$ cat src/rtl/uart_rx_framer.sv
// uart_rx_framer: 8N1 UART receiver that delimits frames by line-idle timeout and matches the frame's first byte to UART_ADDR.
// Define UART_RX_PARITY_EN to require an even parity bit between the data and stop bits.
module uart_rx_framer #(
  parameter int UART_ADDR = 1,
  parameter int BCYC = 5208,
  parameter int TOCNTSIZE = 16
) (
  input  logic       clk,
  input  logic       rst_n,
  input  logic       rx,
  output logic [7:0] rx_data,
  output logic       rx_valid,
  output logic       rx_first,
  output logic       addr_match,
  output logic       frame_end,
  output logic       frame_err
);
`ifdef UART_RX_PARITY_EN
  typedef enum logic [2:0] {IDLE, START, DATA, PARITY, STOP, WAITHI} state_t;
`else
  typedef enum logic [2:0] {IDLE, START, DATA, STOP, WAITHI} state_t;
`endif
  localparam logic [15:0] BC = 16'(BCYC);
  localparam logic [15:0] HALF = 16'(BCYC / 2);
  localparam logic [7:0] ADDR8 = 8'(UART_ADDR);
  state_t state, state_n;
  logic s1, s2, s3;
  logic [15:0] cnt;
  logic [2:0] bidx;
  logic [7:0] shreg;
  logic in_frame;
  logic [TOCNTSIZE-1:0] tocnt;
  logic line, fall, chg, tick, good, bad, par_ok, wrap;
  assign line = s2;
  assign fall = s3 & ~s2;
  assign chg = s3 ^ s2;
  assign tick = cnt == 16'd1;
  assign wrap = (state == IDLE) && in_frame && (&tocnt);
`ifdef UART_RX_PARITY_EN
  logic par_bit;
  assign par_ok = ~^{shreg, par_bit};
  always_ff @(posedge clk or negedge rst_n)
    if (!rst_n) par_bit <= 1'b0;
    else if (state == PARITY && tick) par_bit <= line;
`else
  assign par_ok = 1'b1;
`endif
  always_ff @(posedge clk or negedge rst_n)
    if (!rst_n) state <= IDLE;
    else state <= state_n;
  always_comb begin
    state_n = state;
    good = 1'b0;
    bad = 1'b0;
    case (state)
      IDLE:   state_n = fall ? START : IDLE;
      START:  if (tick) state_n = line ? IDLE : DATA;
`ifdef UART_RX_PARITY_EN
      DATA:   if (tick && bidx == 3'd7) state_n = PARITY;
      PARITY: if (tick) state_n = STOP;
`else
      DATA:   if (tick && bidx == 3'd7) state_n = STOP;
`endif
      STOP: if (tick) begin
        state_n = line ? IDLE : WAITHI;
        good = line & par_ok;
        bad = ~(line & par_ok);
      end
      WAITHI: state_n = line ? IDLE : WAITHI;
      default: state_n = IDLE;
    endcase
  end
  always_ff @(posedge clk or negedge rst_n)
    if (!rst_n) begin
      {s1, s2, s3} <= 3'b111;
      cnt <= '0;
      bidx <= '0;
      shreg <= '0;
      in_frame <= 1'b0;
      tocnt <= '0;
      rx_data <= '0;
      rx_valid <= 1'b0;
      rx_first <= 1'b0;
      addr_match <= 1'b0;
      frame_end <= 1'b0;
      frame_err <= 1'b0;
    end else begin
      {s1, s2, s3} <= {rx, s1, s2};
      rx_valid <= good;
      rx_first <= good & ~in_frame;
      frame_err <= bad;
      frame_end <= wrap;
      if (state == IDLE) cnt <= HALF;
      else if (state != WAITHI) cnt <= tick ? BC : cnt - 16'd1;
      if (state == START) bidx <= '0;
      if (state == DATA && tick) begin
        shreg <= {line, shreg[7:1]};
        bidx <= bidx + 3'd1;
      end
      tocnt <= (state != IDLE || chg || !in_frame) ? '0 : tocnt + TOCNTSIZE'(1);
      if (good) begin
        rx_data <= shreg;
        in_frame <= 1'b1;
        if (!in_frame) addr_match <= shreg == ADDR8;
      end
      // a start edge coinciding with the wrap still closes the old frame
      if (wrap) begin
        in_frame <= 1'b0;
        addr_match <= 1'b0;
      end
    end
endmodule
$ cat config.mk
export PLATFORM = asap7
export DESIGN_NAME = uart_rx_framer
export DESIGN_NICKNAME = d
export VERILOG_FILES = /design/src/rtl/uart_rx_framer.sv
export SDC_FILE = /design/constraint.sdc
export NUM_CORES = 1
export LEC_CHECK = 0
export BUFFER_PORTS_ARGS = -buffer_cell BUFx2_ASAP7_75t_R
export CAP_MARGIN = 20
export CORE_MARGIN = 2
export CORE_UTILIZATION = 40
export CORNER = BC
export DETAILED_ROUTE_END_ITERATION = 10
export HOLD_SLACK_MARGIN = 12.0
export PLACE_DENSITY = 0.59
export SKIP_CTS_REPAIR_TIMING = 1
export SLEW_MARGIN = 0
export SYNTH_ARGS = -nofsm -noshare
export SYNTH_HDL_FRONTEND = slang
export SYNTH_SLANG_ARGS = --single-unit
$ cat constraint.sdc
# times in ps, capacitances in fF
create_clock -name clk -period 440 [get_ports clk]
set_input_delay 66 -clock clk [delete_from_list [all_inputs] [get_ports clk]]
set_output_delay 66 -clock clk [all_outputs]
set_load 2 [all_outputs]
; Word-level counts from Yosys, hierarchy flattened
; Index checks and enable logic that the tools add are counted.
[word_totals]
reg_bits = 63
inputBits = 3
output_inout_bits = 13
[classes]
n_addsub = 3
n_eq_ne = 12
muxes = 22
n_bitwise = 5
n_reduce_logical = 15
[ops]
columns = op, count
row1 = 2-to-1 mux 16 bit, 4
row2 = 2-to-1 mux 3 bit, 6
row3 = adder 16 x 1 -> 16 bit (second input constant), 1
row4 = == test 16 x 1 -> 1 bit (second input constant), 1
row5 = AND reduction 16 bit, 1
row6 = subtractor 16 x 1 -> 16 bit (second input constant), 1
row7 = one-hot mux 3 bit (5 select lines), 1
row8 = 2-to-1 mux 1 bit, 10
row9 = == test 8 x 1 -> 1 bit (second input constant), 1
row10 = == test 3 x 2 -> 1 bit (second input constant), 2
row11 = == test 3 bit (second input constant), 2
row12 = inequality test 2 bit (second input constant), 3
row13 = nonzero test 2 bit, 3
row14 = logical AND 1 bit, 4
row15 = adder 3 x 1 -> 3 bit (second input constant), 1
row16 = == test 3 x 1 -> 1 bit (second input constant), 1
row17 = zero test 3 bit, 1
row18 = inequality test 3 bit (second input constant), 1
row19 = AND reduction 3 bit, 1
row20 = nonzero test 3 bit, 1
row21 = bitwise AND 1 bit, 2
row22 = logical OR 1 bit, 2
row23 = 2-to-1 mux 2 bit, 1
row24 = inequality test 2 x 1 -> 1 bit (second input constant), 1
row25 = other kinds (4), 5

; Logic depth before layout (Yosys ltp)
; Gate-level depths: netlist of the first run.
[logic_depth]
word_depth = 5
ltp_mapped = 8

; Worst setup path before layout of the first run
; OpenSTA, ideal clock, no wires.
[synth_timing]
path_kind = register to register
startpoint = register cnt[4]
endpoint = register shreg[7]
setup_time_ps = 14.7
arrival_time_ps = 199.1
t_required_ps = 425.3
setup_slack_ps = 226.2
path_stages_with_launch = 8
path_buffers = 2
period_less_slack_ps = 213.8
cell_sequence = DFFASRHQNx1 > AND4x2 > AND5x1 > BUFx6f > NAND3x2 > BUFx4f > NAND2x1 > OA21x2
[synth_via]
elab_chain_cells = 2
[synth_rtl]
columns = element, line_no
row1 = from (decl), 28  ; logic [15:0] cnt;
row2 = from (signal assigned), 94  ; else if (state != WAITHI) cnt <= tick ? BC : cnt - 16'd1;
row3 = == test 16 x 1 -> 1 bit, 37  ; assign tick = cnt == 16'd1;
row4 = logical AND 1 bit, 96  ; if (state == DATA && tick) begin
row5 = to (signal assigned), 97  ; shreg <= {line, shreg[7:1]};
row6 = to (decl), 30  ; logic [7:0] shreg;
; Every way passes these cells.
; A chain may end at the register's enable or synchronous reset.

; Worst setup path after layout of the first run
[layout_timing]
startpoint = register cnt[4]
endpoint = register rx_data[4]
[layout_via]
elab_chain_cells = 3
[layout_rtl]
columns = element, line_no
row1 = == test 16 x 1 -> 1 bit, 37
row2 = 2-to-1 mux 1 bit, 64  ; STOP: if (tick) begin
row3 = 2-to-1 mux 1 bit, 55  ; case (state)
row4 = to (signal assigned), 102  ; rx_data <= shreg;
row5 = to (decl), 11  ; output logic [7:0] rx_data,
; Every way passes these cells.

==> summary.md, run 1 <==
| Metric | Value |
|---|---|
| Ports | 16 |
| Vias in the first global route | around 2600 |
| Via density | approximately 6.3 |
| Initial DRC count | 45 |
| Post-synth cell types | 37 |
| Worst path slowest cell | AND3x1 |
| Part of the Yosys area used for sequential elements | 53.1% |
| Die Area | 213 um^2 |
| Sequential cell area | 23.9 um^2 |
| Status | complete, no violations |
| Final Cell Area | 51.8 um^2 |
| Congestion Overflow GR | 0 |
| Total CTS buffers | 9 |
| Clk sinks | between 60 and 70 |
| All-layer global routing usage | approximately 4.3% |
| CTS root buf | BUFx2 |
| Max Cap Viol | 0 |
| TNS Setup | 0 ps |
| Layout Nets | 370 |
| Worst-margin pin slew | 99.2 ps |
| WL M4 | 43 um |
| CP endpoint kind | register |
| First-pass GRT wire length | 1210 um |
| Register share of total power | 44.7% |
| DRT Wirelength | 724 um |
| Seq cells post-synth | 63 |
| Peak VDD IR | 2750 uV |
| Remaining antenna violation count | 0 |
| PwrDens | 8220 nW/um^2 |
| Final worst setup slack | 181 ps |
| Crit path buffers/inverters | 0 |
| Initial core utilization | 41.6% |
| WP data arrival | approximately 290 ps |
| Largest net degree at the start of global routing | between 40 and 50 |
| Area of the multi-input gates | 18.8 um^2 |
| DP Wirelength | 509 um |
| Routed length per instance | 1.62 um |
| Wire length on M2 | 323 um |
| Unrepaired setup endpoints after global routing | false |
| Relative slew slack | 69.0% |
| Combinational share of power | 19.7% |
| Chip height | 14.6 um |
| Mapped Cells | about 290 |
| Clock slew at reported path FFs | approximately 22 ps |
| Clock power share | 35.6% |
| M3 Wirelength | roughly 340 um |
| Max clock buf depth | 2 |
| Worst-Skew Late Latency | around 45 ps |
| Psw | 143 uW |
| CP top delay family | simple AND/OR/NAND/NOR gates |
| Port Buf Inserts | 15 |
| Hold Fails Final Rpt | 0 |
| Tmin final | 259 ps |
| Switching Fraction | between 30% and 40% |
| Die X | 14.6 um |
| CP required | 473 ps |
| Crit Path Class | register to register |
| Worst Path Max Fanout | 15 |
| Cell row count | 38 |
| Final-report max-slew violation count | 0 |
| Worst-path cell chain | AND4x2 > AND5x1 > AND3x1 > OA21x2 |
| Share of flip-flops with an asynchronous set or reset | 100% |
| HP Class | primary input to register |
| Clock Skew | roughly 3.7 ps |
| Slowest stage delay, CP | 59 ps |
| GPL Wtd Cong | 0.535 |
| Ys flop type | DFFASRHQNx1 |
| # setup viols final | 0 |
| Internal power | 282 uW |
| Layout cell share with drive strength beyond 1 | 22.4% |
| Fmax | 3860 MHz |
| Leak | 0.0239 uW |
| Core area | approximately 110 um^2 |
| Yosys warns | 1 |
| Placed Area | roughly 50 um^2 |
| Layout fillers | 588 |
| Residual DRC | 0 |
| Finished Core Util | 47.9% |
| DR pass1 iterations | 3 |
| Tcrit/Tclk final | 58.8% |
| H-tree depth | 3 |
| CTS tree | built |
| Syn avg cell area | 0.156 um^2 |
| Vias | approximately 2800 |
| Pre-CTS setup slack | 186 ps |
| Post-synthesis instance area | around 45 um^2 |
| Most frequent cells in the layout | DFFASRHQNx1 (63), TIEHIx1 (63), INVx1 (32) |
| Diodes inserted | 0 |
| CP startpoint kind | register |
| Area Overhead vs Synth | 15.1% |
[path summary, 6_finish.rpt]
check                      cells after the start                endpoint  slack (ps)          startpoint
max                                            4  rx_data[4]$_DFFE_PN0P_         181  cnt[4]$_DFFE_PN0P_
min                                            1            s1$_DFF_PN1_          18                  rx
max reg2reg                                    4  rx_data[4]$_DFFE_PN0P_         181  cnt[4]$_DFFE_PN0P_
max in group asynchronous                      2      tocnt[3]$_DFF_PN0_         330               rst_n
min reg2reg                                    1          line$_DFF_PN1_          29        s1$_DFF_PN1_
min in group asynchronous                      1  rx_data[6]$_DFFE_PN0P_          26               rst_n
[kinds of logic (layout without fill, tap and decap cells)]
kind of cell | count (synthesis) | after routing | share of synthesized area, %
xor+xnor | 7 | 7 | 2.50
buf+inv | 42 | 63 | 5.06
simple gates | 124 | 124 | 27.0
flops | 63 | 63 | 53.1
other cells | 1 | 63 | 0.0972
compound gates | 51 | 51 | 12.3
[metal layers]
layer,share of wire [%],global-route usage [%]
M7,0,0
M6,0,0
M5,1.9,1.53
M4,5.9,1.50
M3,47,7.76
M2,45,10.3
[cells in the mapped netlist (all sizes together) (6+ instances only)]
library cell	number	area, um^2
AND2	15	1.31
AND3	23	2.01
AND4	23	2.36
AO21	12	1.05
AOI21	11	1.28
BUF	10	0.875
DFFASRHQN	63	23.9
INV	32	1.40
NAND2	23	2.01
OA21	15	1.53
OAI21	6	0.700
OR2	7	0.671
OR3	15	1.41
[registers in the layout (all words and copies together) (netlist names)]
register	cells
shreg	8
addr_match	1
tocnt	16
line	1
in_frame	1
s3	1
rx_first	1
cnt	16
rx_data	8
state	3
bidx	3
frame_end	1
frame_err	1
rx_valid	1
s1	1
[area by class of cell]
class                      count  share of cell area, %
tap                           76                   4.28
clock buffer                  13                   2.73
timing repair buffer          16                   2.28
multi-input combinational    182                   36.3
inverter                      32                   2.70
tie                           63                   5.32
sequential                    63                   46.1
clock inverter                 2                  0.282
[power by group through the flow]
stage	logic (uW)	clock network, uW	registers (uW)
finish	84.0	152	190
global route	88.6	162	192
global placement	83.0	0	195
floorplan	74.4	0	192
CTS	83.9	155	190
detailed placement	83.7	0	195
[per-stage QoR]
step	hold slack, ps	total power (uW)	instances
floorplan	30.8	267	350
global placement	31.8	278	432
detailed placement	31.7	279	432
CTS	15.7	429	447
global route	12.3	443	447
finish	17.6	426	447
Power figures use the tool's default switching activity.
==> inputs of run 2 (changes only) <==
PLACE_DENSITY = 0.61   (was 0.59)
clock period = 225 ps   (was 440 ps; I/O delays follow)
==> run 2 against run 1 <==
Die area stayed put. Via count is 6.4% higher. Clock power is 110% higher. Clock skew is 0.33 ps higher. First-iteration DRC count is 49% higher. Largest cell class unchanged. Fmax is 21% higher. Worst setup slack worse by 170 ps. Utilization is 2.1 points higher.
==> summary.md, run 2 (synthesis gave the netlist of run 1 again) <==
| Metric | Value |
|---|---|
| Status | complete, no violations |
| Stages on worst setup path | 5 (+1) |
| Remaining antenna violation count | 0 (unchanged) |
| CP required | 257 ps (-215 ps) |
| Initial core utilization | 41.6% (unchanged) |
| Hold Fails Final Rpt | 0 (unchanged) |
| Initial DRC count | 67 (+49%) |
| CP endpoint kind | register |
| Total CTS buffers | 9 (unchanged) |
| Largest net degree at the start of global routing | 40 (-2.4%) |
| DRT Wirelength | 751 um (+3.7%) |
| PwrDens | 16200 nW/um^2 (+97%) |
| CTS root buf | BUFx2 |
| Crit Path Class | register to register |
| Worst-margin pin slew | 83.1 ps (-16.1 ps) |
| Chip height | 14.6 um (unchanged) |
| All-layer global routing usage | 4.51% (+0.22 points) |
| Peak VDD IR | 5050 uV (+83%) |
| FF-to-FF setup slack | 12 ps (-170 ps) |
| Layout cell share with drive strength beyond 1 | 27.1% (+4.7 points) |
| Worst r2r path cells | 5 (+1) |
| Fmax | 4680 MHz (+21%) |
| Worst path slowest cell | DFFASRHQNx1 |
| Area of the multi-input gates | 18.8 um^2 (unchanged) |
| First-pass GRT wire length | 1290 um (+6.4%) |
| Unrepaired setup endpoints after global routing | false |
| Residual DRC | 0 (unchanged) |
| Most frequent cells in the layout | DFFASRHQNx1 (63), TIEHIx1 (63), INVx1 (32) |
| Sequential cell area | 23.9 um^2 (unchanged) |
| R2r startpoint | cnt[6]$_DFFE_PN0P_ |
| CP top delay family | simple AND/OR/NAND/NOR gates |
| Core area | 108 um^2 (unchanged) |
| CP startpoint kind | register |
| Area Overhead vs Synth | 20.1% |
| Worst-path cell chain | AND4x2 > AND5x1 > AND3x1 > BUFx3 > OA21x2 |
| Reg2Reg Capture Point | rx_data[4]$_DFFE_PN0P_ |
| Clk sinks | 63 (unchanged) |
| DR pass1 iterations | 4 (+1) |
| Vias in the first global route | 2789 (+9.2%) |
| Diodes inserted | 0 (unchanged) |
| # setup viols final | 0 (unchanged) |
| Max Cap Viol | 0 (unchanged) |
| TNS Setup | 0 ps (unchanged) |
| Tcrit/Tclk final | 94.9% (+36 points) |
| CTS tree | built |
| Ports | 16 (unchanged) |
| Final-report max-slew violation count | 0 (unchanged) |
| Layout fillers | 562 (-4.4%) |
| Die Area | 213 um^2 (unchanged) |
| Leak | 0.0267 uW (+12%) |
| Clock slew at reported path FFs | 22 ps (about the same) |
| DP Wirelength | 543 um (+6.5%) |
| Slowest stage delay, CP | 50 ps (-8 ps) |
| Setup crit end | rx_data[4]$_DFFE_PN0P_ |
| Worst-Skew Late Latency | 45 ps (about the same) |
| Port Buf Inserts | 15 (unchanged) |
| Worst Path Max Fanout | 15 (unchanged) |
| Regs by FF count | cnt (16), tocnt (16) |
| Die X | 14.6 um (unchanged) |
| Routed length per instance | 1.59 um (-1.6%) |
| Crit path buffers/inverters | 1 (+1) |
| Congestion Overflow GR | 0 (unchanged) |
| Finished Core Util | 50.0% (+2.1 points) |
| Max clock buf depth | 2 (unchanged) |
| Cell row count | 38 (unchanged) |
| Clock Skew | 4.05 ps (+0.329 ps) |
| GPL Wtd Cong | 0.513 (-4.1%) |
| H-tree depth | 3 (unchanged) |
| HP Class | primary input to asynchronous set/reset pin |
| Relative slew slack | 74.0% (+5.0 points) |
| Layout Nets | 394 (+6.5%) |
| CP Launch Point | cnt[6]$_DFFE_PN0P_ |
| Vias | 2979 (+6.4%) |
| Tmin final | 213 ps (-45.4 ps) |
| WP data arrival | 246 ps (-46 ps) |
| Via density | 6.32 (+0.94%) |
run 2: stage by stage:
stage          hold WS [ps]  cell area (um^2)  cells  worst slack, ps  power, uW
6_report               16.7              54.0    471             11.5        877
2_1_floorplan          7.96              47.7    350             11.2        521
5_1_grt                14.7              54.0    471             6.88        911
4_1_cts               -15.3              53.6    465             12.5        882
3_5_place_dp           32.3              51.9    450             15.2        563
3_3_place_gp           31.4              51.9    450             16.7        561
run 2: per-layer routing:
metal | track usage [%] | vias up | wire, um | share of wire, %
M7 | 0 | - | 0 | 0
M6 | 0 | 0 | 0 | 0
M5 | 1.25 | 2 | 12 | 1.6
M4 | 1.65 | 16 | 57 | 7.6
M3 | 8.71 | 116 | 370 | 49
M2 | 10.4 | 1708 | 311 | 41
M1 | - | 1137 | - | -
run 2: report_power, final:
part / switching (uW) / internal, uW
combinational: 96.6 / 99.0
sequential: 38.2 / 322
clock: 146 / 175
run 2: how the worst min path moves through the flow:
stage	start	to	slack (ps)	cells past startpoint
final	rst_n	cnt[9]$_DFFE_PN0P_	17	3
after floorplan	rst_n	line$_DFF_PN1_	8	0
after CTS	rx	s1$_DFF_PN1_	-15	1
after detailed placement	s1$_DFF_PN1_	line$_DFF_PN1_	32	1
after global placement	s1$_DFF_PN1_	line$_DFF_PN1_	31	1
after global routing	rst_n	cnt[3]$_DFFE_PN0P_	15	3
run 2: final cells by class:
class	count	area share (%)
multi-input cells	182	34.8
inverters	32	2.59
clock inverters	1	0.162
well taps	76	4.10
repair buffers	40	6.02
clock buffers	14	3.05
flip-flops and latches	63	44.2
tie cells	63	5.10
run 2: worst register-to-register path, stage by stage (launching register included):
cell and delay (ps):
DFFASRHQNx1 50, AND4x2 36, AND5x1 45, AND3x1 22, BUFx3 24, OA21x2 24
==> inputs of run 3 (changes only) <==
CTS_CLUSTER_SIZE = 14   (was not set)
PLACE_DENSITY = not set   (was 0.61)
==> run 3 against run 2 <==
Hold slack lost 2.5 ps. Largest power group unchanged. Critical endpoint is now rx_data[7]$_DFFE_PN0P_. Clock skew grew 0.79 ps. Combinational power grew 5%.
==> summary.md, run 3 (synthesis gave the netlist of run 1 again) <==
| Metric | Value |
|---|---|
| Internal power | 547 uW (-8.3%) |
| GPL Wtd Cong | 0.538 (+4.7%) |
| Layout fillers | 565 (+0.53%) |
| Initial core utilization | 41.6% (unchanged) |
| Vias in the first global route | 2693 (-3.4%) |
| Switching Fraction | 35.3% (+3.2 points) |
| DRT Wirelength | 754 um (+0.40%) |
| Largest net degree at the start of global routing | 31 (-23%) |
| Worst Path Max Fanout | 15 (unchanged) |
| Crit Path Class | register to register |
| Final Cell Area | 53.9 um^2 (-0.19%) |
| Chip height | 14.6 um (unchanged) |
| Relative slew slack | 67.5% (-6.6 points) |
| Placed Area | 52.1 um^2 (+0.45%) |
| Via density | 6.28 (-0.72%) |
| Die X | 14.6 um (unchanged) |
| Register share of total power | 42.4% (+1.3 points) |
| Clock Skew | 4.84 ps (+0.790 ps) |
| Hold Fails Final Rpt | 0 (unchanged) |
| Ports | 16 (unchanged) |
| Combinational share of power | 24.4% (+2.1 points) |
| Diodes inserted | 0 (unchanged) |
| DP Wirelength | 555 um (+2.4%) |
| TNS Setup | 0 ps (unchanged) |
| DR pass1 iterations | 4 (unchanged) |
| Clock slew at reported path FFs | 26 ps (+3 ps) |
| Peak VDD IR | 6330 uV (+25%) |
| Die Area | 213 um^2 (unchanged) |
| Layout Nets | 395 (+0.25%) |
| WP data arrival | 240 ps (-6 ps) |
| Worst-margin pin slew | 104 ps (+21.0 ps) |
| Clk sinks | 63 (unchanged) |
| Max Cap Viol | 0 (unchanged) |
| Layout cell share with drive strength beyond 1 | 27.5% (+0.37 points) |
| Area Overhead vs Synth | 19.9% |
| Cell row count | 38 (unchanged) |
| Fmax | 4820 MHz (+2.8%) |
| Residual DRC | 0 (unchanged) |
| HP Class | primary input to asynchronous set/reset pin |
| Final-report max-slew violation count | 0 (unchanged) |
| Unrepaired setup endpoints after global routing | false |
| Worst-Skew Late Latency | 47 ps (about the same) |
| Max clock buf depth | 2 (unchanged) |
| Regs by FF count | cnt (16), tocnt (16) |
| Leak | 0.0266 uW (-0.36%) |
| Routed length per instance | 1.59 um (about the same) |
| Core area | 108 um^2 (unchanged) |
| All-layer global routing usage | 4.50% (-0.015 points) |
| Port Buf Inserts | 15 (unchanged) |
| # setup viols final | 0 (unchanged) |
| Initial DRC count | 91 (+36%) |
| CP endpoint kind | register |
| Most frequent cells in the layout | DFFASRHQNx1 (63), TIEHIx1 (63), INVx1 (32) |
| Vias | 2970 (-0.30%) |
| CTS tree | built |
| CP required | 257 ps (about the same) |
| Total CTS buffers | 9 (unchanged) |
| CTS root buf | BUFx2 |
| Remaining antenna violation count | 0 (unchanged) |
| Tcrit/Tclk final | 92.3% (-2.6 points) |
| Congestion Overflow GR | 0 (unchanged) |
| H-tree depth | 3 (unchanged) |
| Status | complete, no violations |
| First-pass GRT wire length | 1260 um (-1.9%) |
| PwrDens | 15700 nW/um^2 (-3.6%) |
| Tmin final | 208 ps (-5.77 ps) |
| Clock power share | 33.3% (-3.3 points) |
| CP startpoint kind | register |
| Psw | 298 uW (+5.9%) |
-- run 3: cell types whose count changed in the layout (fill, tap and decap cells not counted), sizes merged --
cell / previous run / this run
BUF: 54 / 53
INV: 33 / 36
-- run 3: power groups by stage --
stage,registers (uW),logic (uW),clock network (uW)
detailed placement,367,203,0
floorplan,376,145,0
global placement,367,202,0
global route,361,217,300
finish,358,206,281
CTS,358,203,286
-- run 3: worst max-delay path, cell delays in order (launching register included) --
cell and delay (ps):
DFFASRHQNx1 51, AND4x2 36, AND5x1 44, AND3x1 23, BUFx6f 18, OA21x2 18
-- run 3: final cells by class --
cell class | count | area, um^2 | share of cell area, %
clock inverters | 4 | 0.335 | 0.622
clock buffers | 12 | 1.14 | 2.11
tie cells | 63 | 2.76 | 5.11
inverters | 32 | 1.40 | 2.60
repair buffers | 41 | 3.41 | 6.33
flip-flops and latches | 63 | 23.9 | 44.3
multi-input cells | 182 | 18.8 | 34.8
well taps | 76 | 2.22 | 4.11
-- run 3: final timing paths --
check                      cells past startpoint                from  slack [ps]                endpoint
max                                            5  cnt[6]$_DFFE_PN0P_          17  rx_data[7]$_DFFE_PN0P_
min                                            2               rst_n          14     bidx[2]$_DFFE_PN0P_
max reg2reg                                    5  cnt[6]$_DFFE_PN0P_          17  rx_data[7]$_DFFE_PN0P_
min reg2reg                                    1        s1$_DFF_PN1_          31          line$_DFF_PN1_
max in group asynchronous                      3               rst_n         148    in_frame$_DFFE_PN0P_
min in group clk                               4                  rx          20            s1$_DFF_PN1_
-- run 3: routing by layer --
| metal | wire, um | vias up | global-route usage [%] | share of wire, % |
|---|---|---|---|---|
| M1 | - | 1140 | - | - |
| M2 | 314 | 1692 | 10.1 | 42 |
| M3 | 374 | 119 | 8.85 | 50 |
| M4 | 52 | 19 | 1.72 | 6.9 |
| M5 | 12 | 0 | 1.25 | 1.6 |
| M6 | 0 | 0 | 0 | 0 |
| M7 | 0 | - | 0 | 0 |
-- run 3: through the flow --
| stage | setup slack [ps] | util (%) | total power (uW) | hold slack [ps] | cells |
|---|---|---|---|---|---|
| global placement | 22.9 | 48.2 | 569 | 31.1 | 452 |
| detailed placement | 21.2 | 48.2 | 570 | 31.3 | 452 |
| floorplan | 11.2 | - | 521 | 7.96 | 350 |
| global route | 11.9 | 49.9 | 878 | 12.7 | 473 |
| finish | 17.3 | 49.9 | 844 | 14.2 | 473 |
| CTS | 17.5 | 49.6 | 847 | -17.3 | 468 |
